## src/rtl/dct2_4_pipe_if.sv

```systemverilog
// ============================================================================
// Module      : dct2_4_pipe_if
// Description : Vector-in / vector-out valid-ready bundle for the 4-point DCT core.
// Revision    : 1.0
// ============================================================================
`default_nettype none

interface dct2_4_pipe_if #(
    parameter int IN_W  = 12,
    parameter int OUT_W = 16
);
    logic                    in_valid;
    logic                    in_ready;
    logic                    in_inv;
    logic signed [IN_W-1:0]  in_x [0:3];
    logic                    out_valid;
    logic                    out_ready;
    logic signed [OUT_W-1:0] out_y [0:3];
    logic                    out_sat;
    logic [15:0]             sat_cnt;

    modport master (
        output in_valid, in_inv, in_x, out_ready,
        input  in_ready, out_valid, out_y, out_sat, sat_cnt
    );

    modport slave (
        input  in_valid, in_inv, in_x, out_ready,
        output in_ready, out_valid, out_y, out_sat, sat_cnt
    );
endinterface

`default_nettype wire

```

## src/rtl/dct2_4_pipe.sv

```systemverilog
// ============================================================================
// Module      : dct2_4_pipe
// Description : 3-stage forward/inverse 4-point DCT-II with round/shift/saturate.
// Revision    : 1.0
// ============================================================================
`default_nettype none

module dct2_4_pipe #(
    parameter int IN_W  = 12,
    parameter int OUT_W = 16,
    parameter int SHIFT = 2
) (
    input  wire logic   clk,
    input  wire logic   rst,
    dct2_4_pipe_if.slave bus
);

    localparam int ACC_W   = IN_W + 9;
    localparam int BF_W    = IN_W + 1;
    localparam int RND_W   = ACC_W + 1;
    localparam int RND_INT = (SHIFT > 0) ? (1 << (SHIFT - 1)) : 0;
    localparam logic signed [RND_W-1:0] RND_OFS = RND_W'(RND_INT);
    localparam logic [15:0] CNT_MAX = 16'hFFFF;

    function automatic logic signed [ACC_W-1:0] mul83(input logic signed [ACC_W-1:0] a);
        return (a <<< 6) + (a <<< 4) + (a <<< 1) + a;
    endfunction

    function automatic logic signed [ACC_W-1:0] mul36(input logic signed [ACC_W-1:0] a);
        return (a <<< 5) + (a <<< 2);
    endfunction

    // ------------------------------------------------------------------------
    // Stage registers and flow control
    // ------------------------------------------------------------------------
    logic                    v1_q, v1_d, inv1_q, inv1_d;
    logic signed [BF_W-1:0]  p1_q [0:3];
    logic signed [BF_W-1:0]  p1_d [0:3];
    logic                    v2_q, v2_d;
    logic signed [ACC_W-1:0] a2_q [0:3];
    logic signed [ACC_W-1:0] a2_d [0:3];
    logic                    v3_q, v3_d, sat3_q, sat3_d;
    logic signed [OUT_W-1:0] y3_q [0:3];
    logic signed [OUT_W-1:0] y3_d [0:3];
    logic [15:0]             cnt_q, cnt_d;

    logic w_ready1, w_ready2, w_ready3;

    assign w_ready3 = !v3_q || bus.out_ready;
    assign w_ready2 = !v2_q || w_ready3;
    assign w_ready1 = !v1_q || w_ready2;

    // ------------------------------------------------------------------------
    // Stage 1: forward butterfly, or operand reordering for the inverse
    // ------------------------------------------------------------------------
    logic signed [BF_W-1:0] w_xe [0:3];
    logic signed [BF_W-1:0] w_bf [0:3];

    always_comb begin
        for (int i = 0; i < 4; i++) begin
            w_xe[i] = BF_W'(bus.in_x[i]);
        end
        if (bus.in_inv) begin
            // Inverse: even pair (y0,y2) feeds the 64-taps, odd pair (y1,y3) the 83/36-taps
            w_bf[0] = w_xe[0];
            w_bf[1] = w_xe[2];
            w_bf[2] = w_xe[1];
            w_bf[3] = w_xe[3];
        end else begin
            w_bf[0] = w_xe[0] + w_xe[3];
            w_bf[1] = w_xe[1] + w_xe[2];
            w_bf[2] = w_xe[0] - w_xe[3];
            w_bf[3] = w_xe[1] - w_xe[2];
        end

        v1_d   = v1_q;
        inv1_d = inv1_q;
        p1_d   = p1_q;
        if (w_ready1) begin
            v1_d = bus.in_valid;
            if (bus.in_valid) begin
                inv1_d = bus.in_inv;
                p1_d   = w_bf;
            end
        end
    end

    // ------------------------------------------------------------------------
    // Stage 2: shared 64/83/36 multiplies, then output recombination
    // ------------------------------------------------------------------------
    logic signed [ACC_W-1:0] w_pa [0:3];
    logic signed [ACC_W-1:0] w_e0, w_e1, w_o0, w_o1;
    logic signed [ACC_W-1:0] w_res [0:3];

    always_comb begin
        for (int i = 0; i < 4; i++) begin
            w_pa[i] = ACC_W'(p1_q[i]);
        end
        w_e0 = (w_pa[0] + w_pa[1]) <<< 6;
        w_e1 = (w_pa[0] - w_pa[1]) <<< 6;
        w_o0 = mul83(w_pa[2]) + mul36(w_pa[3]);
        w_o1 = mul36(w_pa[2]) - mul83(w_pa[3]);

        if (inv1_q) begin
            w_res[0] = w_e0 + w_o0;
            w_res[1] = w_e1 + w_o1;
            w_res[2] = w_e1 - w_o1;
            w_res[3] = w_e0 - w_o0;
        end else begin
            w_res[0] = w_e0;
            w_res[1] = w_o0;
            w_res[2] = w_e1;
            w_res[3] = w_o1;
        end

        v2_d = v2_q;
        a2_d = a2_q;
        if (w_ready2) begin
            v2_d = v1_q;
            if (v1_q) begin
                a2_d = w_res;
            end
        end
    end

    // ------------------------------------------------------------------------
    // Stage 3: round (floor after offset), shift and clamp each lane
    // ------------------------------------------------------------------------
    logic signed [OUT_W-1:0] w_lane_y [0:3];
    logic [3:0]              w_lane_sat;

    for (genvar l = 0; l < 4; l++) begin : g_lane
        logic signed [RND_W-1:0] w_t;

        assign w_t = (RND_W'(a2_q[l]) + RND_OFS) >>> SHIFT;

        if (OUT_W < RND_W) begin : g_clamp
            localparam logic signed [RND_W-1:0] MAX_V = RND_W'((64'sd1 <<< (OUT_W - 1)) - 64'sd1);
            localparam logic signed [RND_W-1:0] MIN_V = ~MAX_V;
            logic w_hi, w_lo;

            assign w_hi          = (w_t > MAX_V);
            assign w_lo          = (w_t < MIN_V);
            assign w_lane_y[l]   = w_hi ? OUT_W'(MAX_V) :
                                   w_lo ? OUT_W'(MIN_V) : w_t[OUT_W-1:0];
            assign w_lane_sat[l] = w_hi || w_lo;
        end else begin : g_wide
            assign w_lane_y[l]   = OUT_W'(w_t);
            assign w_lane_sat[l] = 1'b0;
        end
    end

    always_comb begin
        v3_d   = v3_q;
        y3_d   = y3_q;
        sat3_d = sat3_q;
        if (w_ready3) begin
            v3_d = v2_q;
            if (v2_q) begin
                y3_d   = w_lane_y;
                sat3_d = |w_lane_sat;
            end
        end

        cnt_d = cnt_q;
        if (v3_q && bus.out_ready && sat3_q && (cnt_q != CNT_MAX)) begin
            cnt_d = cnt_q + 16'd1;
        end
    end

    always_ff @(posedge clk) begin
        if (rst) begin
            v1_q   <= 1'b0;
            inv1_q <= 1'b0;
            v2_q   <= 1'b0;
            v3_q   <= 1'b0;
            sat3_q <= 1'b0;
            cnt_q  <= '0;
            for (int i = 0; i < 4; i++) begin
                p1_q[i] <= '0;
                a2_q[i] <= '0;
                y3_q[i] <= '0;
            end
        end else begin
            v1_q   <= v1_d;
            inv1_q <= inv1_d;
            p1_q   <= p1_d;
            v2_q   <= v2_d;
            a2_q   <= a2_d;
            v3_q   <= v3_d;
            y3_q   <= y3_d;
            sat3_q <= sat3_d;
            cnt_q  <= cnt_d;
        end
    end

    assign bus.in_ready  = w_ready1;
    assign bus.out_valid = v3_q;
    assign bus.out_y     = y3_q;
    assign bus.out_sat   = sat3_q;
    assign bus.sat_cnt   = cnt_q;

endmodule

`default_nettype wire

```

## src/flat_wrapper.sv

```systemverilog
// flat-port wrapper written by rule: the top's interface ports become plain ports
module dct2_4_pipe_flat 
#(
    parameter int IN_W  = 12,
    parameter int OUT_W = 16,
    parameter int SHIFT = 2
)
  (clk, rst, bus_in_valid, bus_in_inv, bus_in_x, bus_out_ready, bus_in_ready, bus_out_valid, bus_out_y, bus_out_sat, bus_sat_cnt);
  dct2_4_pipe_if #(.IN_W(IN_W), .OUT_W(OUT_W)) bus_i ();
  input  wire logic clk;
  input  wire logic rst;
  input wire logic [$bits(bus_i.in_valid)-1:0] bus_in_valid;
  input wire logic [$bits(bus_i.in_inv)-1:0] bus_in_inv;
  input wire logic [$bits(bus_i.in_x)-1:0] bus_in_x;
  input wire logic [$bits(bus_i.out_ready)-1:0] bus_out_ready;
  output wire logic [$bits(bus_i.in_ready)-1:0] bus_in_ready;
  output wire logic [$bits(bus_i.out_valid)-1:0] bus_out_valid;
  output wire logic [$bits(bus_i.out_y)-1:0] bus_out_y;
  output wire logic [$bits(bus_i.out_sat)-1:0] bus_out_sat;
  output wire logic [$bits(bus_i.sat_cnt)-1:0] bus_sat_cnt;
  assign bus_i.in_valid = bus_in_valid;
  assign bus_i.in_inv = bus_in_inv;
  assign bus_i.in_x = {>>{bus_in_x}};
  assign bus_i.out_ready = bus_out_ready;
  assign bus_in_ready = bus_i.in_ready;
  assign bus_out_valid = bus_i.out_valid;
  assign bus_out_y = {>>{bus_i.out_y}};
  assign bus_out_sat = bus_i.out_sat;
  assign bus_sat_cnt = bus_i.sat_cnt;
  dct2_4_pipe #(.IN_W(IN_W), .OUT_W(OUT_W), .SHIFT(SHIFT)) u_core (.clk(clk), .rst(rst), .bus(bus_i));
endmodule
```

## config.mk

```make
export PLATFORM = asap7
export DESIGN_NAME = dct2_4_pipe_flat
export DESIGN_NICKNAME = d
export VERILOG_FILES = /design/src/rtl/dct2_4_pipe_if.sv /design/src/rtl/dct2_4_pipe.sv /design/src/flat_wrapper.sv
export SDC_FILE = /design/constraint.sdc
export NUM_CORES = 1
export LEC_CHECK = 0
export ABC_AREA = 1
export BUFFER_PORTS_ARGS = -buffer_cell BUFx3_ASAP7_75t_R
export CAP_MARGIN = 15
export CORE_MARGIN = 1.2
export CORE_UTILIZATION = 62
export CORNER = BC
export DETAILED_ROUTE_END_ITERATION = 16
export MAX_ROUTING_LAYER = M5
export PLACE_DENSITY = 0.82
export SLEW_MARGIN = 20
export SYNTH_ARGS = -nofsm -noshare
export SYNTH_HDL_FRONTEND = slang
export SYNTH_SLANG_ARGS = --single-unit
```

## constraint.sdc

```tcl
# times in ps, capacitances in fF
create_clock -name clk -period 1000 [get_ports clk]
set_input_delay 50 -clock clk [delete_from_list [all_inputs] [get_ports clk]]
set_output_delay 50 -clock clk [all_outputs]
set_load 2 [all_outputs]
```

======== Yosys cells after proc, flatten, opt, wreduce, memory -nomap -nowiden ========
Index checks and enable logic that the tools add are counted.
Widths: inputs -> output; s select.
operators by class
  $add $sub $neg .......................... 25
  order comparisons ....................... 8
  equality and inequality tests ........... 1
  muxes and demuxes ....................... 10
  reductions and logical operators ........ 17
operator list
  operator               count
  $mux 16                8
  $add 21x3->22 const B  4
  $mux 84                1
  $gt 20x16->1 const B   4
  $lt 20x16->1 const B   4
  $add 21x21->21         3
  $sub 21x21->21         3
  $mux 52                1
  $add 20x14->21         2
  $add 21x13->21         2
  $add 19x17->20         2
  $add 18x15->19         2
  $add 12x12->13         2
  $sub 12x12->13         2
  $add 16x1->16 const B  1
  $ne 16x16->1 const B   1
  $add 13x13->14         1
  $sub 13x13->14         1
  $logic_or 1x1->1       7
  $reduce_and 2->1       3
  $reduce_or 4->1        1
  $logic_and 1x1->1      3
  $logic_not 1->1        3
storage, ports and cells
  flip-flop bits (word level) ............. 221
  input port bits ......................... 53

======== Depth between registers and ports, before layout ========
Gate-level depths: netlist of the first run.
  depth after elaboration ................. 6
  gate-level depth with buffers ........... 35
  mapped depth without buffers ............ 34

======== Worst setup path after synthesis of the first run ========
OpenSTA, ideal clock, no wires.
  path type ............................... reg-to-reg
  start ................................... register u_core.p1_q[0] (netlist name)
  end ..................................... register u_core.a2_q[82] (netlist name)
  library setup time ...................... 15.0 ps
  data arrival time ....................... 734.7 ps
  slack ................................... 250.2 ps
  stages on the path, launching flop included .. 34
  buffers on the path ..................... 1
  period minus slack after synthesis ...... 749.8 ps
  cell sequence ........................... DFFHQNx1 BUFx2 NOR2x1 INVx1 FAx1 FAx1 FAx1 INVx1 FAx1 INVx1 FAx1 INVx1 FAx1 INVx1 FAx1 FAx1 INVx1 FAx1 INVx1 FAx1 OA21x2 AOI21x1 NAND2x1 AOI21x1 NAND2x1 NAND2x1 MAJx2 NAND2x1 AO21x1 NAND2x1 FAx1 INVx1 AO221x1 AND2x2
on the way
  cells in the longest elaborated chain, start to end .. 4
RTL lines
  element                        line                RTL
  start, declared                dct2_4_pipe.sv:37   logic signed [BF_W-1:0] p1_q [0:3];
  start signal, assigned         dct2_4_pipe.sv:187  p1_q <= p1_d;
  $add 18x15->19                 dct2_4_pipe.sv:30   return (a <<< 5) + (a <<< 2);
  $add 21x21->21                 dct2_4_pipe.sv:101  w_o0 = mul83(w_pa[2]) + mul36(w_pa[3]);
  $add 21x21->21                 dct2_4_pipe.sv:105  w_res[0] = w_e0 + w_o0;
  $mux 84                        dct2_4_pipe.sv:104  if (inv1_q) begin
  end signal, assigned by index  dct2_4_pipe.sv:181  a2_q[i] <= '0;
  end signal, assigned           dct2_4_pipe.sv:189  a2_q <= a2_d;
  end, declared                  dct2_4_pipe.sv:40   logic signed [ACC_W-1:0] a2_q [0:3];
Every way passes these cells.
A chain may end at the register's enable or synchronous reset.

======== Final worst setup path of the first run ========
Ends and elaborated chain as after synthesis.

==> results of run 1 <==
==> cell families (layout without fill, tap and decap cells) <==
family,Yosys count,in the layout,synth area share
buf+inv,586,705,0.104
fa+ha+maj,167,167,0.117
flops,217,217,0.226
simple gates,605,605,0.194
compound gates,679,679,0.284
xor+xnor,132,132,0.0757
==> sequential cells by signal (all words and copies together) (netlist names) <==
| signal | count |
|---|---|
| u_core.a2_q | 80 |
| u_core.v1_q | 1 |
| u_core.inv1_q | 1 |
| u_core.bus.out_y | 64 |
| u_core.bus.out_sat | 1 |
| u_core.p1_q | 52 |
| u_core.v2_q | 1 |
| u_core.bus.sat_cnt | 16 |
| u_core.bus.out_valid | 1 |
==> worst max path at each step <==
stage / start / endpoint / cells after the start
after detailed placement: u_core.p1_q[0]$_SDFFE_PP0P_ / u_core.a2_q[82]$_SDFFE_PP0P_ / 32
final: u_core.p1_q[0]$_SDFFE_PP0P_ / u_core.a2_q[82]$_SDFFE_PP0P_ / 32
after floorplan: u_core.p1_q[0]$_SDFFE_PP0P_ / u_core.a2_q[82]$_SDFFE_PP0P_ / 33
after CTS: u_core.p1_q[0]$_SDFFE_PP0P_ / u_core.a2_q[82]$_SDFFE_PP0P_ / 32
after global routing: u_core.p1_q[0]$_SDFFE_PP0P_ / u_core.a2_q[82]$_SDFFE_PP0P_ / 32
after global placement: u_core.p1_q[0]$_SDFFE_PP0P_ / u_core.a2_q[82]$_SDFFE_PP0P_ / 32
==> per-layer routing <==
layer  global-route usage  up-vias  wire, um
M7                      -        -         0
M6                      -        0         0
M5                 0.0177        0       115
M4                 0.0257      107       688
M3                  0.255     1318      2840
M2                  0.298    11000      2110
M1                      -     7580         -
==> cell usage in the layout (no fill, tap or decap), types with 19 or more instances in the layout <==
cell type	count
AOI21x1	110
AND3x1	69
AO22x1	60
XNOR2x2	41
AOI221x1	55
AO21x1	172
OA21x2	156
NAND2x1	128
NOR2x1	176
XOR2x2	88
BUFx8	23
OR3x1	35
AND2x2	153
INVx1	486
BUFx3	141
BUFx2	30
OAI21x1	56
DFFHQNx1	217
FAx1	148
MAJx2	19
==> final cells by class <==
| type | instances | area, um2 |
|---|---|---|
| multi-input combinational | 1583 | 188 |
| fill | 2224 | 147 |
| sequential | 217 | 63.3 |
| inverter | 497 | 21.9 |
| timing repair buffer | 161 | 13.8 |
| clock buffer | 47 | 7.33 |
| tap | 156 | 4.55 |
==> metrics by stage <==
stage	hold WS [ps]	worst slack [ps]	total power [mW]	utilization
6_report	3.75	190	2.29	0.670
5_1_grt	0.0594	156	2.37	0.670
4_1_cts	0.107	190	2.28	0.670
3_5_place_dp	37.5	192	1.98	0.650
3_3_place_gp	36.1	210	1.96	0.650
2_1_floorplan	35.1	250	1.83	-
==> critical path, delay by kind of cell (launching register included) <==
kind	cells	cell delay, ps
AO/OA/AOI/OAI	5	80
AND/OR/NAND/NOR	7	90
flip-flops	1	67
adder cells (fa/ha/maj)	12	443
buffers and inverters	8	114
==> report_power, final <==
part | switching (mW) | total [mW] | internal, mW
sequential | 0.0361 | 0.422 | 0.385
clock | 0.121 | 0.306 | 0.185
combinational | 0.869 | 1.56 | 0.694
total | 1.03 | 2.29 | 1.26
==> what timing repair did <==
item / 4_1_cts / 5_1_grt
hold endpoints to repair: 19 / 0
hold buffers: 20 / 0
setup buffers: 0 / 0
==> flow_summary.json, run 1 <==
{
  "outcome": "complete, no violations",
  "htreeDepth": 1,
  "drt_iter0_drc": 541,
  "clk_pin_slew_ps": 12,
  "finalCritPeriodShare": 0.810,
  "r2r_cells": 32,
  "area_delta_synth_final_pct": 6.59,
  "syn_avg_cell_area_um2": 0.117,
  "ir_worst_vdd_uv": 3680,
  "post-synth-top-count-cell": "INVx1",
  "route.detailed.drc": 0,
  "hold_start": "bus_in_x[33]",
  "tightest_slew_ps": 232,
  "grt_pass1_vias": 18800,
  "firstDrtPassIters": 4,
  "rows": 78,
  "slowest_stage": "FAx1",
  "synth_cell_type_count": 43,
  "cts_tree": "done",
  "io_buffers": 135,
  "power_density_nw_per_um2": 7670,
  "cts_inserted_buffers": 26,
  "hold_end": "u_core.p1_q[22]$_SDFFE_PP0P_",
  "grt_setup_unrepaired": "false",
  "grt_max_degree": 66,
  "track_usage": 0.160,
  "via_count": 20000,
  "floorplan.initialDensity": 0.628,
  "ys_seq_elements": 217,
  "synthesis.area_um2": 280,
  "die_w_um": 23.7,
  "synth_top_area_cell": "DFFHQNx1",
  "hpwlAfterDp_um": 4680,
  "max_cap_violations": 0,
  "yosysWarnings": 1,
  "fin_setup_tns_ps": 0,
  "clk_latency_ps": 77,
  "wl_per_cell_um": 2.16,
  "cp_max_fo": 9,
  "slowest_delay_ps": 92,
  "critical_path.reg2reg.startpoint": "u_core.p1_q[0]$_SDFFE_PP0P_",
  "synth.area.top_cells": "DFFHQNx1 23%, FAx1 11%, INVx1 7.6%",
  "clock_sinks": 217,
  "crit_type": "reg -> reg",
  "postPlaceCellArea_um2": 290,
  "seq_area_frac_synth": 0.226,
  "gp_congestion": 0.685,
  "synthCells": 2386,
  "r2r_slack_ps": 190,
  "final_nets": 2687,
  "grt.overflow.total": 0,
  "ant_nets": 0,
  "drv_slew": 0,
  "ys_top_cells_by_count": "487 x INVx1, 217 x DFFHQNx1, 176 x NOR2x1",
  "holdPathStages": 3,
  "num_io_pins": 136,
  "synth_ff_type": "DFFHQNx1",
  "r2r-end": "u_core.a2_q[82]$_SDFFE_PP0P_",
  "antenna_cells": 0,
  "cts_root_buffer": "BUFx4",
  "dp.cells": 2594,
  "routed_wl_um": 5760,
  "drive_gt1_frac": 0.289,
  "cp-start-kind": "flip-flop",
  "ctsResizeCount": 0,
  "synth_top_area_frac": 0.226,
  "cp.required_ps": 1065,
  "crit_arrival_ps": 875,
  "leakage_nw": 196,
  "die_area_um2": 560,
  "syn_nets": 2587,
  "path_common_cell": "FAx1",
  "design_area_um2": 299,
  "final_cells": 2661,
  "slew_headroom": 0.274,
  "synthArstFlopShare": 0,
  "core-area_um2": 446,
  "setup_viol_count_final": 0,
  "clock_path_buffers": 3,
  "max_freq_ghz": 1.23,
  "grt_pass1_wl_um": 9160,
  "cp-end-kind": "flip-flop",
  "die_h_um": 23.7,
  "vias_per_cell": 7.51,
  "period_minus_slack_ps": 810,
  "final_hold_viol_count": 0,
  "hp-class": "in -> reg",
  "fin_skew_ps": 7.00
}
Note: power is estimated with default switching activity, not from simulation.
==> inputs of run 2 (changes only) <==
- clock period: 1000 -> 825 ps (I/O delays scaled with it)
==> flow_summary.json, run 2 (synthesized netlist as in run 1, its figures left out) <==
{
  "hp-class": "in -> reg",
  "floorplan.initialDensity": 0.628,
  "cts_root_buffer": "BUFx4",
  "track_usage": 0.162,
  "cp_max_fo": 10,
  "multi_input_comb_area_um2": 188,
  "tightest_slew_ps": 223,
  "cp-start-kind": "flip-flop",
  "holdPathStages": 4,
  "grt.overflow.total": 0,
  "grt_pass1_wl_um": 9270,
  "cp-end-kind": "flip-flop",
  "hold_ws_ps": 3.91,
  "cts_inserted_buffers": 26,
  "fin_skew_ps": 7.26,
  "clock_path_buffers": 3,
  "clk_latency_ps": 77,
  "wl_per_cell_um": 2.16,
  "drv_slew": 0,
  "cp.buffers_inverters": 7,
  "r2r_cells": 30,
  "drt_iter0_drc": 489,
  "num_io_pins": 136,
  "fin_setup_tns_ps": 0,
  "timing.final.ws_setup_ps": 37.8,
  "final_hold_viol_count": 0,
  "ir_worst_vdd_uv": 4140,
  "critPathLaunch": "u_core.p1_q[1]$_SDFFE_PP0P_",
  "slowest_delay_ps": 92,
  "cp.required_ps": 889,
  "grt_pass1_vias": 18900,
  "crit_arrival_ps": 852,
  "via_count": 20000,
  "most-common-layout-cells": "486 x INVx1, 217 x DFFHQNx1, 176 x NOR2x1",
  "vias_per_cell": 7.42,
  "outcome": "complete, no violations",
  "die_w_um": 23.7,
  "power_density_nw_per_um2": 9190,
  "cts_setup_buffers": 0,
  "critical_path.reg2reg.startpoint": "u_core.p1_q[1]$_SDFFE_PP0P_",
  "hold_buffers": 57,
  "area_delta_synth_final_pct": 7.58,
  "r2r-end": "u_core.a2_q[82]$_SDFFE_PP0P_",
  "postPlaceCellArea_um2": 290,
  "die_area_um2": 560,
  "post-place-ws_ps": 39.5,
  "ant_nets": 0,
  "layout_commonest_cell": "INVx1",
  "route.top_layer_used": "M5",
  "max_freq_ghz": 1.27,
  "cts_tree": "done",
  "drive_gt1_frac": 0.301,
  "io_buffers": 135,
  "path_common_cell": "FAx1",
  "rows": 78,
  "gp_congestion": 0.691,
  "route.detailed.drc": 0,
  "crit_type": "reg -> reg",
  "max_cap_violations": 0,
  "hold_end": "u_core.p1_q[26]$_SDFFE_PP0P_",
  "power_mw": 2.77,
  "die_h_um": 23.7,
  "dp.cells": 2601,
  "critPathTopFamily": "adder cells",
  "grt_setup_unrepaired": "false",
  "hpwlAfterDp_um": 4660,
  "final_nets": 2732,
  "slowest_stage": "FAx1",
  "period_minus_slack_ps": 787,
  "n_fill_cell": 2193,
  "regMostFlops": "u_core.a2_q",
  "postLayoutCoreUtil": 0.676,
  "r2r_slack_ps": 38,
  "grt_max_degree": 81,
  "final_cells": 2703,
  "firstDrtPassIters": 4,
  "routed-wl-m3_um": 2940,
  "seq_area_um2": 63.3,
  "largest_register_ffs": 80,
  "setup_viol_count_final": 0,
  "slew_headroom": 0.302,
  "leakage_nw": 197,
  "finalCritPeriodShare": 0.954,
  "htreeDepth": 1,
  "clock_sinks": 217,
  "ctsResizeCount": 0,
  "clk_pin_slew_ps": 13,
  "antenna_cells": 0,
  "core-area_um2": 446,
  "hold_start": "bus_in_x[12]",
  "routed_wl_um": 5830,
  "dr_wl_m4_um": 705,
  "drt-m2-wl_um": 2100,
  "design_area_um2": 301
}
==> run 2: cell types whose count changed in the layout (fill, tap and decap cells not counted), sizes merged <==
| cell | delta |
|---|---|
| BUF | +40 |
| INV | +2 |
==> run 2: worst max-delay path by stage <==
stage                                               to  slack (ps)  cells after the start
after global routing      u_core.a2_q[82]$_SDFFE_PP0P_           1                     30
after floorplan           u_core.a2_q[82]$_SDFFE_PP0P_          75                     33
after detailed placement  u_core.a2_q[82]$_SDFFE_PP0P_          40                     30
after global placement    u_core.a2_q[82]$_SDFFE_PP0P_          51                     30
final                     u_core.a2_q[82]$_SDFFE_PP0P_          38                     30
after CTS                 u_core.a2_q[82]$_SDFFE_PP0P_          38                     30
==> run 2: layer usage <==
metal	vias up	GRT usage
M1	7670	-
M2	11000	0.300
M3	1252	0.264
M4	84	0.0242
M5	0	0.0130
M6	0	-
M7	-	-
==> run 2: worst reg2reg max path: cells and delay by family, from the launching register on <==
kind | cells | stage delay, ps
flip-flops | 1 | 72
AO/OA/AOI/OAI | 5 | 80
AND/OR/NAND/NOR | 6 | 67
buffers and inverters | 7 | 99
adder cells (fa/ha/maj) | 12 | 458
==> run 2: report_power, final <==
group	leakage [nW]	switching, mW	internal [mW]	total, mW
logic	156	1.06	0.851	1.91
registers	35.4	0.0433	0.467	0.510
clock network	5.70	0.149	0.201	0.350
==> run 2: area by class of cell <==
cell class,instances,area share
Tap cell,156,0.0151
Clock inverter,2,0.000484
Inverter,497,0.0727
Clock buffer,42,0.0218
Timing Repair Buffer,206,0.0570
Multi-Input combinational cell,1583,0.623
Sequential cell,217,0.210
